**src/rtl/store_buffer.sv**
```systemverilog
// Store buffer between EXE/MEM and the memory stage: queues stores, drains them
// in the background, forwards loads that hit a buffered word, and lets load misses bypass pending stores.
module store_buffer #(
    parameter int ADDRESS_LEN = 32,
    parameter int WORD_LEN    = 32,
    parameter int DEPTH       = 4
) (
    input  logic                   clk,
    input  logic                   rst,
    input  logic                   in_r_en,
    input  logic                   in_w_en,
    input  logic [ADDRESS_LEN-1:0] in_addr,
    input  logic [WORD_LEN-1:0]    in_wdata,
    output logic                   freeze,
    output logic                   MEM_R_EN,
    output logic                   MEM_W_EN,
    output logic [ADDRESS_LEN-1:0] ALU_Res,
    output logic [WORD_LEN-1:0]    Val_Rm,
    input  logic                   mem_ready,
    input  logic [WORD_LEN-1:0]    mem_rdata,
    output logic                   rd_valid,
    output logic [WORD_LEN-1:0]    rd_data,
    output logic                   empty
);
    localparam int PTR_W = $clog2(DEPTH);
    localparam int CNT_W = $clog2(DEPTH + 1);
    localparam int TAG_W = ADDRESS_LEN - 2;

    typedef enum logic [1:0] {IDLE, DRAIN, LOAD} state_t;

    state_t               state_q, state_d;
    logic [PTR_W-1:0]     head_q, head_d, tail_q, tail_d;
    logic [CNT_W-1:0]     count_q, count_d;
    logic [TAG_W-1:0]     tag_q  [DEPTH];
    logic [TAG_W-1:0]     tag_d  [DEPTH];
    logic [WORD_LEN-1:0]  data_q [DEPTH];
    logic [WORD_LEN-1:0]  data_d [DEPTH];
    logic [DEPTH-1:0]     match;
    logic                 enq, deq, full, forward_hit;
    logic [WORD_LEN-1:0]  fwd_data;

    assign full = (count_q == CNT_W'(DEPTH));

    generate
        for (genvar gi = 0; gi < DEPTH; gi++) begin : gen_entry
            logic [PTR_W-1:0] age;
            // Entry is live when its distance from head is below count.
            assign age        = PTR_W'(gi) - head_q;
            assign match[gi]  = (CNT_W'(age) < count_q) && (tag_q[gi] == in_addr[ADDRESS_LEN-1:2]);

            always_comb begin
                tag_d[gi]  = tag_q[gi];
                data_d[gi] = data_q[gi];
                if (enq && (tail_q == PTR_W'(gi))) begin
                    tag_d[gi]  = in_addr[ADDRESS_LEN-1:2];
                    data_d[gi] = in_wdata;
                end
            end

            always_ff @(posedge clk) begin
                tag_q[gi]  <= tag_d[gi];
                data_q[gi] <= data_d[gi];
            end
        end
    endgenerate

    // Walk from oldest to youngest so the last match wins.
    always_comb begin
        logic             hit_any;
        logic [PTR_W-1:0] idx;
        hit_any  = 1'b0;
        fwd_data = '0;
        idx      = '0;
        for (int k = 0; k < DEPTH; k++) begin
            idx = head_q + PTR_W'(k);
            if (match[idx]) begin
                hit_any  = 1'b1;
                fwd_data = data_q[idx];
            end
        end
        forward_hit = in_r_en && hit_any;
    end

    always_comb begin
        state_d  = state_q;
        MEM_R_EN = 1'b0;
        MEM_W_EN = 1'b0;
        ALU_Res  = '0;
        Val_Rm   = '0;
        freeze   = 1'b0;
        rd_valid = 1'b0;
        rd_data  = '0;
        deq      = 1'b0;
        enq      = 1'b0;

        case (state_q)
            IDLE: begin
                if (in_r_en && !forward_hit) begin
                    MEM_R_EN = 1'b1;
                    ALU_Res  = in_addr;
                    if (mem_ready) begin
                        rd_valid = 1'b1;
                        rd_data  = mem_rdata;
                    end else begin
                        freeze  = 1'b1;
                        state_d = LOAD;
                    end
                end else if (count_q != '0) begin
                    MEM_W_EN = 1'b1;
                    ALU_Res  = {tag_q[head_q], 2'b00};
                    Val_Rm   = data_q[head_q];
                    if (mem_ready) deq = 1'b1;
                    else           state_d = DRAIN;
                end
            end
            DRAIN: begin
                MEM_W_EN = 1'b1;
                ALU_Res  = {tag_q[head_q], 2'b00};
                Val_Rm   = data_q[head_q];
                if (mem_ready) begin
                    deq     = 1'b1;
                    state_d = IDLE;
                end
                // The miss waits and is issued from IDLE after the store retires.
                if (in_r_en && !forward_hit) freeze = 1'b1;
            end
            LOAD: begin
                MEM_R_EN = 1'b1;
                ALU_Res  = in_addr;
                if (mem_ready) begin
                    rd_valid = 1'b1;
                    rd_data  = mem_rdata;
                    state_d  = IDLE;
                end else begin
                    freeze = 1'b1;
                end
            end
            default: state_d = IDLE;
        endcase

        if (forward_hit) begin
            rd_valid = 1'b1;
            rd_data  = fwd_data;
        end

        if (in_w_en) begin
            if (full) freeze = 1'b1;
            else      enq    = 1'b1;
        end

        if (rst) begin
            MEM_R_EN = 1'b0;
            MEM_W_EN = 1'b0;
            ALU_Res  = '0;
            Val_Rm   = '0;
            freeze   = 1'b0;
            rd_valid = 1'b0;
            rd_data  = '0;
        end
    end

    assign head_d  = head_q + PTR_W'(deq);
    assign tail_d  = tail_q + PTR_W'(enq);
    assign count_d = count_q + CNT_W'(enq) - CNT_W'(deq);
    assign empty   = rst || ((count_q == '0) && (state_q == IDLE));

    always_ff @(posedge clk) begin
        if (rst) begin
            state_q <= IDLE;
            head_q  <= '0;
            tail_q  <= '0;
            count_q <= '0;
        end else begin
            state_q <= state_d;
            head_q  <= head_d;
            tail_q  <= tail_d;
            count_q <= count_d;
        end
    end
endmodule
```
**config.mk**
```make
export PLATFORM = asap7
export DESIGN_NAME = store_buffer
export DESIGN_NICKNAME = d
export VERILOG_FILES = /design/src/rtl/store_buffer.sv
export SDC_FILE = /design/constraint.sdc
export NUM_CORES = 1
export LEC_CHECK = 0
export ABC_CLOCK_PERIOD_IN_PS = 646
export BUFFER_PORTS_ARGS = -buffer_cell BUFx2_ASAP7_75t_R
export CELL_PAD_IN_SITES_DETAIL_PLACEMENT = 1
export CELL_PAD_IN_SITES_GLOBAL_PLACEMENT = 2
export CORE_ASPECT_RATIO = 0.9
export CORE_MARGIN = 1
export CORE_UTILIZATION = 39
export CORNER = TC
export DETAILED_ROUTE_END_ITERATION = 6
export HOLD_SLACK_MARGIN = 2.0
export PLACE_DENSITY = 0.78
export RECOVER_POWER = 100
export SYNTH_ARGS = -nofsm -noshare
export SYNTH_HDL_FRONTEND = slang
export SYNTH_SLANG_ARGS = --single-unit
```
**constraint.sdc**
```tcl
# times in ps, capacitances in fF
create_clock -name clk -period 646 [get_ports clk]
set_input_delay 64.6 -clock clk [delete_from_list [all_inputs] [get_ports clk]]
set_output_delay 64.6 -clock clk [all_outputs]
set_load 2 [all_outputs]
```
==> results of run 1 <==
==> per-layer routing <==
layer	GRT usage, %	routed length (µm)	share of wire [%]	vias to the layer above
M2	25.6	3110	41	11600
M5	1.93	209	2.7	0
M3	23.0	3760	49	973
M4	2.20	569	7.4	165
M7	0	0	0	-
M1	-	-	-	7765
M6	0	0	0	0
==> stage by stage <==
step           hold WS, ps  cell area (µm²)
3_5_place_dp          71.7              275
4_1_cts               2.10              283
2_1_floorplan         70.0              269
3_3_place_gp          71.8              275
5_1_grt               2.22              284
6_report              2.89              284
==> critical path, stage by stage (launching register included) <==
cell and delay (ps):
DFFHQNx1 95, NAND2x1 21, OA211x2 43, AO22x2 31, AND5x1 31, AO31x2 27
AO221x1 29, BUFx3 41, OA211x2 63, AO21x1 23, OA211x2 31, BUFx2 25
==> what timing repair did <==
| item | CTS | global route |
|---|---|---|
| hold endpoints to repair | 60 | 5 |
| pin swaps | 0 | 2 |
| setup buffers | 0 | 10 |
| gates resized for setup | 2 | 4 |
| setup endpoints to repair | 34 | 60 |
| cloned | 2 | 3 |
| hold buffers | 21 | 3 |
==> layout make-up <==
| class | count | area (µm²) | share of cell area (%) |
|---|---|---|---|
| clock buffer | 26 | 6.20 | 2.18 |
| clock inverter | 1 | 0.0729 | 0.0257 |
| inverter | 86 | 3.95 | 1.39 |
| multi-input combinational | 1654 | 171 | 60.4 |
| sequential | 257 | 75.0 | 26.4 |
| tap | 228 | 6.65 | 2.34 |
| timing repair buffer | 264 | 20.5 | 7.23 |
| timing repair inverter | 1 | 0.0875 | 0.0308 |
==> report_power, final <==
part           switching, mW  total (mW)  internal [mW]
logic                  0.618        1.41          0.793
registers              0.290        1.20          0.909
clock network          0.175       0.372          0.198
==> Yosys cell counts, types with 2 or more instances <==
cell and instances:
AND2x2 192, AND3x1 23, AND4x1 28, AND5x1 6, AND5x2 6, AO21x1 468
AO221x1 34, AO32x1 30, AOI211x1 3, AOI21x1 58, AOI221x1 33, AOI22x1 3
BUFx12f 4, BUFx2 179, BUFx3 7, BUFx4f 10, BUFx6f 22, DFFHQNx1 257
INVx1 85, NAND2x1 90, NOR2x1 284, OA211x2 160, OA21x2 24, OA22x2 2
OAI21x1 31, OR2x2 40, OR3x1 3, OR4x1 3, XNOR2x1 6, XNOR2x2 10
XOR2x1 34, XOR2x2 67
==> flip-flops by register name, indices dropped and copies added (netlist names) <==
register and count:
data_q 128, tag_q 120, head_q 2, tail_q 2
state_q 2, count_q 3
==> path summary, 6_finish.rpt <==
path | slack, ps | cells after the start | to | startpoint
max | 18 | 11 | rd_data[11] | count_q[1]
min | 3 | 2 | data_q[2][19] | in_wdata[19]
max reg2reg | 51 | 6 | tag_q[2][11] | count_q[1]
min reg2reg | 72 | 2 | data_q[0][4] | data_q[0][4]
==> cells by family after synthesis <==
group                    after synthesis  share of synthesized area [%]
flip-flops                           257                           27.9
AND/OR/NAND/NOR                      681                           23.0
XOR/XNOR                             117                           7.20
AO/OA/AOI/OAI                        850                           33.3
buffers and inverters                308                           8.50
adder cells (fa/ha/maj)                2                          0.125
==> impl_metrics.tcl, run 1 <==
set metrics [dict create \
    antennaDiodeCount 0 \
    cts_sinks 257 \
    violations "max-capacitance violations, max-slew violations" \
    drt_wl_total_um 7650 \
    ys_warn_count 1 \
    grtUsageTotal_pct 10.9 \
    fin_setup_tns_ps 0 \
    n_fill_cell 4330 \
    crit_path_start_kind "flip-flop" \
    p_leak_nw 244 \
    fin_ws_ps 18.0 \
    final_common_cell "AO21x1" \
    ys.flop_type "DFFHQNx1" \
    yosysTopAreaCell "DFFHQNx1" \
    drt_iter0_drc 455 \
    slew_headroom_pct -97.8 \
    clock_path_buffers 3 \
    die_area_um2 798 \
    ant_nets 0 \
    cts_max_level 1 \
    setup_viol 0 \
    p_per_area_mw_per_mm2 10500 \
    dp.cells 2451 \
    p_total_mw 2.98 \
    drc_errors 0 \
    die_w_um 29.7 \
    place_hpwl_um 4940 \
    netlist.area_leader.share_pct 27.9 \
    hold_path_class "input pin to flip-flop" \
    synth_nets 2317 \
    syn2layout_area_growth_pct 5.54 \
    synth_cell_type_count 45 \
    crit_fanout 32 \
    ys_seq_area_share_pct 27.9 \
    finalMaxSlewViolations 401 \
    crit_arrival_ps 563 \
    synth.area.top_cells "DFFHQNx1, AO21x1, NOR2x1" \
    clock_latency_ps 89 \
    path_clk_slew_ps 25 \
    drtPass1Iterations 4 \
    fp.dieH_um 26.9 \
    place_ws_ps 73.0 \
    critical_path_class "flip-flop to output port" \
    fin_util_pct 41.8 \
    peakVddDrop_mv 3.12 \
    fin_skew_ps 9.61 \
    viasPerCell 8.17 \
    worst_slew_pin_slew_ps 633 \
    period_needed_ps 628 \
    netlist_area_um2 269 \
    vias 20600 \
    endpoint_kind "output port" \
    first_global_vias 18600 \
    finalNonFillerCells 2517 \
    core_um2 678 \
    grt_pass1_wl_um 11100 \
    finalHoldViolations 0 \
    pin_count 202 \
    cap_violations 3 \
    async_flop_share_pct 0 \
    final_nets 2382 \
    portBuffers 201 \
    wl_per_cell_um 3.04 \
    max_freq_ghz 1.59 \
    drive_gt1_share_pct 35.3 \
    required_ps 581 \
    yosys_register_bits 257 \
    grt_overflow 0 \
    avgSynthCellArea_um2 0.121 \
    syn_inst 2215 \
    root_buffer "BUFx8" \
    rsz0062_at_grt "false" \
    gp_congestion 0.575 \
    grt_start_max_net_pins 157 \
    num_rows 91 \
    cts_tree "done" \
    fin_crit_sh_pct 97.2 \
    cts-buffers-inserted 16 \
    status "finished, violations left" \
    start_util_pct 39.6 \
    most-common-layout-cells "AO21x1, NOR2x1, DFFHQNx1" \
]
Power figures use the tool's default switching activity.
==> run 2: changes to the inputs <==
--- a/config.mk
+++ b/config.mk
@@ -5,7 +5,7 @@
 export SDC_FILE = /design/constraint.sdc
 export NUM_CORES = 1
 export LEC_CHECK = 0
-export ABC_CLOCK_PERIOD_IN_PS = 646
+export ABC_CLOCK_PERIOD_IN_PS = 590
 export BUFFER_PORTS_ARGS = -buffer_cell BUFx2_ASAP7_75t_R
 export CELL_PAD_IN_SITES_DETAIL_PLACEMENT = 1
 export CELL_PAD_IN_SITES_GLOBAL_PLACEMENT = 2
@@ -13,6 +13,7 @@
 export CORE_MARGIN = 1
 export CORE_UTILIZATION = 39
 export CORNER = TC
+export CTS_CLUSTER_DIAMETER = 40
 export DETAILED_ROUTE_END_ITERATION = 6
 export HOLD_SLACK_MARGIN = 2.0
 export PLACE_DENSITY = 0.78
==> constraint.sdc (replaced) <==
# times in ps, capacitances in fF
create_clock -name clk -period 590 [get_ports clk]
set_input_delay 59 -clock clk [delete_from_list [all_inputs] [get_ports clk]]
set_output_delay 59 -clock clk [all_outputs]
set_load 2 [all_outputs]
==> run 2 against run 1 <==
Largest cell class unchanged; via count rose by 0.49%; clock skew fell by 0.23 ps; flip-flop and latch count did not move; sequential power rose by 8%; combinational power rose by 12%; die area did not move; the run ends with negative setup slack unresolved; first-iteration DRC count rose by 15%; core utilization rose by 1.2 points; final cell count rose by 1.7%; clock power rose by 9.4%; sequential share of layout area fell by 0.71 points; register-to-register slack improved by 52 ps.
==> impl_metrics.tcl, run 2 (synthesis gave the netlist of run 1 again) <==
set metrics [dict create \
    crit_chain "XOR2x1 > AND4x1 > AND5x2 > AND5x2 > OR4x2 > NOR2x2 > OA211x2 > BUFx6f > AO221x1 > OA211x2 > BUFx2" \
    endpoint_kind "output port" \
    peakVddDrop_mv 2.91 \
    reg_top3 "data_q (128), tag_q (120), count_q (3)" \
    syn2layout_area_growth_pct 8.51 \
    p_per_area_mw_per_mm2 11300 \
    grt_overflow 0 \
    drc_errors 0 \
    cts-buffers-inserted 17 \
    grt_use_m2_pct 26.3 \
    crit_arrival_ps 533 \
    slew_headroom_pct 14.3 \
    cts_sinks 257 \
    fin_skew_ps 9.37 \
    cap_violations 0 \
    rsz0062_at_grt "true" \
    fp.dieH_um 26.9 \
    die_area_um2 798 \
    dp.cells 2459 \
    fin_area_um2 292 \
    setup_viol 2 \
    p_total_mw 3.30 \
    grt-busiest-layer "M2" \
    portBuffers 201 \
    largest_reg_flops 128 \
    m4_usage_pct 1.77 \
    critical_path_class "flip-flop to output port" \
    finalMaxSlewViolations 0 \
    required_ps 531 \
    hold_path_class "input pin to flip-flop" \
    drtPass1Iterations 4 \
    crit_fanout 32 \
    die_w_um 29.7 \
    path_clk_slew_ps 16 \
    start_util_pct 39.6 \
    grtUsageTotal_pct 10.8 \
    crit_path_start_kind "flip-flop" \
    fin_setup_tns_ps -3.16 \
    pin_count 202 \
    clock_latency_ps 89 \
    final_nets 2424 \
    worst_slew_pin_slew_ps 274 \
    n_fill_cell 4334 \
    wl_m3_um 3620 \
    status "finished, violations left" \
    grt_start_max_net_pins 146 \
    grt_pass1_wl_um 11000 \
    cp_slowest_cell "DFFHQNx1" \
    final_common_cell "AO21x1" \
    cts_max_level 1 \
    m3_usage_pct 22.1 \
    drive_gt1_share_pct 36.8 \
    drt_wl_total_um 7500 \
    antennaDiodeCount 0 \
    placed_area_um2 276 \
    top_register "data_q" \
    wl_m2_um 3140 \
    core_um2 678 \
    max_freq_ghz 1.69 \
    violations "negative setup slack" \
    num_rows 91 \
    fin_crit_sh_pct 100 \
    p_leak_nw 262 \
    drt_iter0_drc 523 \
    wl_m4_um 513 \
    vias 20700 \
    place_hpwl_um 4950 \
    viasPerCell 8.06 \
    cts_tree "done" \
    ant_nets 0 \
    root_buffer "BUFx8" \
    most-common-layout-cells "AO21x1, NOR2x1, DFFHQNx1" \
    first_global_vias 19000 \
    wl_per_cell_um 2.93 \
    fin_ws_ps -1.90 \
    finalNonFillerCells 2561 \
    finalHoldViolations 0 \
    gp_congestion 0.573 \
    period_needed_ps 592 \
    clock_path_buffers 3 \
    critPathMaxStageDelay_ps 62 \
]
-- run 2: cell count changes in the layout (fill, tap and decap cells not counted), moves of 2 or more --
cell      change
BUFx6f       +40
DFFHQNx1      -2
AO21x1        -2
BUFx2        -38
BUFx10        -2
BUFx8         +2
DFFHQNx2      +2
BUFx3        +38
-- run 2: final cells by class --
| type | count | area (µm²) | area share [%] |
|---|---|---|---|
| clock buffer | 27 | 6.01 | 2.06 |
| clock inverter | 3 | 0.569 | 0.195 |
| inverter | 86 | 3.88 | 1.33 |
| sequential | 257 | 75.0 | 25.7 |
| tap | 228 | 6.65 | 2.28 |
| multi-input combinational | 1652 | 171 | 58.7 |
| timing repair buffer | 308 | 28.3 | 9.69 |
-- run 2: worst paths after layout --
kind	startpoint	to	slack [ps]	cells after the start
worst max-delay path	tag_q[0][5]	rd_data[3]	-2	11
worst min-delay path	mem_ready	state_q[1]	7	3
worst max register to register	tag_q[2][27]	count_q[2]	103	14
worst min register to register	data_q[0][12]	data_q[0][12]	73	2
-- run 2: critical path, delay by kind of cell (launching register included) --
family | cells | cell delay (ps)
xor gates and xnor gates | 1 | 28
AOI/OAI and AO/OA | 3 | 111
buffers and inverters | 2 | 50
DFF | 1 | 62
and+or+nand+nor | 5 | 170
-- run 2: layer usage --
layer | vias up | part of all wire [%]
M1 | 7845 | -
M2 | 11700 | 42
M3 | 959 | 48
M4 | 171 | 6.8
M5 | 0 | 2.9
M6 | 0 | 0
M7 | - | 0
-- run 2: timing repair --
item	in CTS	in global routing
gates cloned	3	2
setup buffers	25	9
hold buffers	33	0
endpoints found under the hold margin	130	0
pin swaps	10	11
setup endpoints to repair	71	70
resized for setup	25	80
-- run 2: where the power goes --
part	total, mW	switching (mW)	internal [mW]
clock	0.407	0.196	0.211
sequential	1.30	0.308	0.997
combinational	1.58	0.687	0.896
-- run 2: stage by stage --
| step | utilization (%) | setup WS, ps | hold WS [ps] |
|---|---|---|---|
| after global placement | 40.7 | 42.3 | 72.1 |
| after CTS | 42.5 | -1.26 | 2.42 |
| after detailed placement | 40.7 | 36.1 | 72.6 |
| after floorplan | - | 76.4 | 67.2 |
| final | 43.0 | -1.90 | 7.15 |
| after global routing | 43.0 | -14.1 | 3.60 |
==> run 3: changes to the inputs <==
--- a/config.mk
+++ b/config.mk
@@ -18,6 +18,7 @@
 export HOLD_SLACK_MARGIN = 2.0
 export PLACE_DENSITY = 0.78
 export RECOVER_POWER = 100
+export SKIP_LAST_GASP = 1
 export SYNTH_ARGS = -nofsm -noshare
 export SYNTH_HDL_FRONTEND = slang
 export SYNTH_SLANG_ARGS = --single-unit
==> constraint.sdc (replaced) <==
# times in ps, capacitances in fF
create_clock -name clk -period 590 [get_ports clk]
set_input_delay 118 -clock clk [delete_from_list [all_inputs] [get_ports clk]]
set_output_delay 118 -clock clk [all_outputs]
set_load 2 [all_outputs]
==> run 3 against run 2 <==
The run still ends with negative setup slack unresolved; worst hold slack gained 47 ps; via count up 0.27%; count of clock-buffer cells in the layout decreased by 2; final area up 1.1%; flip-flop and latch count is the same; final cell count up 1.2%; maximum frequency is 8.1% lower; die area stayed put; worst setup slack got worse by 52 ps; non-clock buffer count is 33 higher; core utilization rose by 0.49 points; critical endpoint is now rd_data[28].
==> impl_metrics.tcl, run 3 (synthesis gave the netlist of run 1 again) <==
set metrics [dict create \
    crit_arrival_ps 526 \
    wl_per_cell_um 2.87 \
    clock_path_buffers 3 \
    p_int_mw 2.13 \
    root_buffer "BUFx8" \
    required_ps 472 \
    vias 20700 \
    num_rows 91 \
    combinationalPowerShare_pct 49.0 \
    whs_ps 53.7 \
    clkPwrFrac_pct 12.2 \
    endpoint_kind "output port" \
    max_freq_ghz 1.55 \
    critical_path_class "flip-flop to output port" \
    finalNonFillerCells 2591 \
    cp_slowest_cell "DFFHQNx3" \
    fin_ws_ps -54.3 \
    rsz0062_at_grt "true" \
    fin_skew_ps 11.5 \
    slew_headroom_pct 22.0 \
    ant_nets 0 \
    reg_top3 "data_q (128), tag_q (120), count_q (3)" \
    status "finished, violations left" \
    grt_overflow 0 \
    gp_congestion 0.578 \
    fp.dieH_um 26.9 \
    final_common_cell "AO21x1" \
    cts-buffers-inserted 17 \
    drt_iter0_drc 435 \
    p_total_mw 3.33 \
    worst_slew_pin_slew_ps 249 \
    drtPass1Iterations 6 \
    syn2layout_area_growth_pct 9.76 \
    n_fill_cell 4372 \
    finalMaxSlewViolations 0 \
    clock_latency_ps 93 \
    first_global_vias 19100 \
    place_hpwl_um 5080 \
    seq_power_share_pct 38.9 \
    crit_chain "BUFx2 > BUFx3 > BUFx8 > AND2x2 > AOI21x1 > AND2x2 > OA211x2 > AO21x1 > OA211x2 > BUFx2" \
    rr_endpoint "count_q[2]" \
    grt_start_max_net_pins 148 \
    path_clk_slew_ps 16 \
    violations "negative setup slack" \
    p_leak_nw 266 \
    drc_errors 0 \
    fin_crit_sh_pct 109 \
    crit_path_start_kind "flip-flop" \
    critPathMaxStageDelay_ps 86 \
    cp-endpoint "rd_data[28]" \
    hold_path_class "input pin to flip-flop" \
    cts_sinks 257 \
    r2r.worst_path.cells 16 \
    die_area_um2 798 \
    drt_wl_total_um 7440 \
    cts_tree "done" \
    largest_reg_flops 128 \
    p_per_area_mw_per_mm2 11300 \
    period_needed_ps 644 \
    fin_util_pct 43.5 \
    p_sw_share_pct 36.1 \
    switchingPower_mw 1.20 \
    top_register "data_q" \
    die_w_um 29.7 \
    dp.cells 2517 \
    crit_start "head_q[1]" \
    final_nets 2455 \
    viasPerCell 7.99 \
    drive_gt1_share_pct 37.7 \
    place_ws_ps -52.5 \
    crit_fanout 126 \
    finalHoldViolations 0 \
    cap_violations 0 \
    portBuffers 201 \
    antennaDiodeCount 0 \
    core_um2 678 \
    cts_max_level 1 \
    r2r_start "head_q[1]" \
    peakVddDrop_mv 3.00 \
    ctsHoldBuffers 0 \
    r2r_slack_ps 52 \
    start_util_pct 39.6 \
    most-common-layout-cells "AO21x1, NOR2x1, DFFHQNx1" \
    grt_pass1_wl_um 11000 \
    grtUsageTotal_pct 10.7 \
    pin_count 202 \
    setup_viol 98 \
]
[run 3: timing repair]
item	CTS	global route
pin swaps	12	12
gates cloned	2	1
setup buffers	35	6
gates resized for setup	55	10
endpoints found under the setup margin	99	99
[run 3: worst min-delay path by stage]
stage                             start             to  slack [ps]  cells past startpoint
final                               rst      head_q[0]          54                      2
after detailed placement  data_q[0][18]  data_q[0][18]          72                      2
after floorplan            data_q[0][1]   data_q[0][1]          70                      2
after global placement    data_q[0][18]  data_q[0][18]          72                      2
after global routing       in_wdata[26]  data_q[0][26]          47                      2
after CTS                  in_wdata[26]  data_q[2][26]          48                      2
[run 3: final cells by class]
type	count	area, µm²	share of cell area (%)
inverter	86	3.88	1.31
clock buffer	25	5.86	1.99
clock inverter	4	0.642	0.217
tap	228	6.65	2.25
sequential	257	75.0	25.4
multi-input combinational	1650	171	58.0
timing repair buffer	341	31.8	10.8
[run 3: critical path, delay by kind of cell (launching register included)]
family / cells / cell delay, ps
buffers and inverters: 4 / 117
AOI/OAI and AO/OA: 4 / 84
DFF: 1 / 86
and+or+nand+nor: 2 / 85
[run 3: routing by layer]
layer | routed length, µm | vias up | track usage, % | part of all wire (%)
M1 | - | 7897 | - | -
M2 | 3070 | 11700 | 25.6 | 41
M3 | 3610 | 967 | 22.1 | 49
M4 | 524 | 163 | 1.99 | 7.0
M5 | 234 | 0 | 2.14 | 3.1
M6 | 0 | 0 | 0 | 0
M7 | 0 | - | 0 | 0
[run 3: power by group through the flow]
stage | logic [mW] | clock network [mW] | registers, mW
2_1_floorplan | 1.36 | 0 | 1.29
3_3_place_gp | 1.53 | 0 | 1.32
3_5_place_dp | 1.54 | 0 | 1.33
4_1_cts | 1.62 | 0.411 | 1.30
5_1_grt | 1.71 | 0.425 | 1.32
6_report | 1.63 | 0.406 | 1.30
[run 3: per-stage QoR]
stage,instance area (µm²),TNS (ps)
3_3_place_gp,282,-2680
4_1_cts,293,-3441
5_1_grt,295,-4730
6_report,295,-3420
2_1_floorplan,269,0
3_5_place_dp,282,-2901
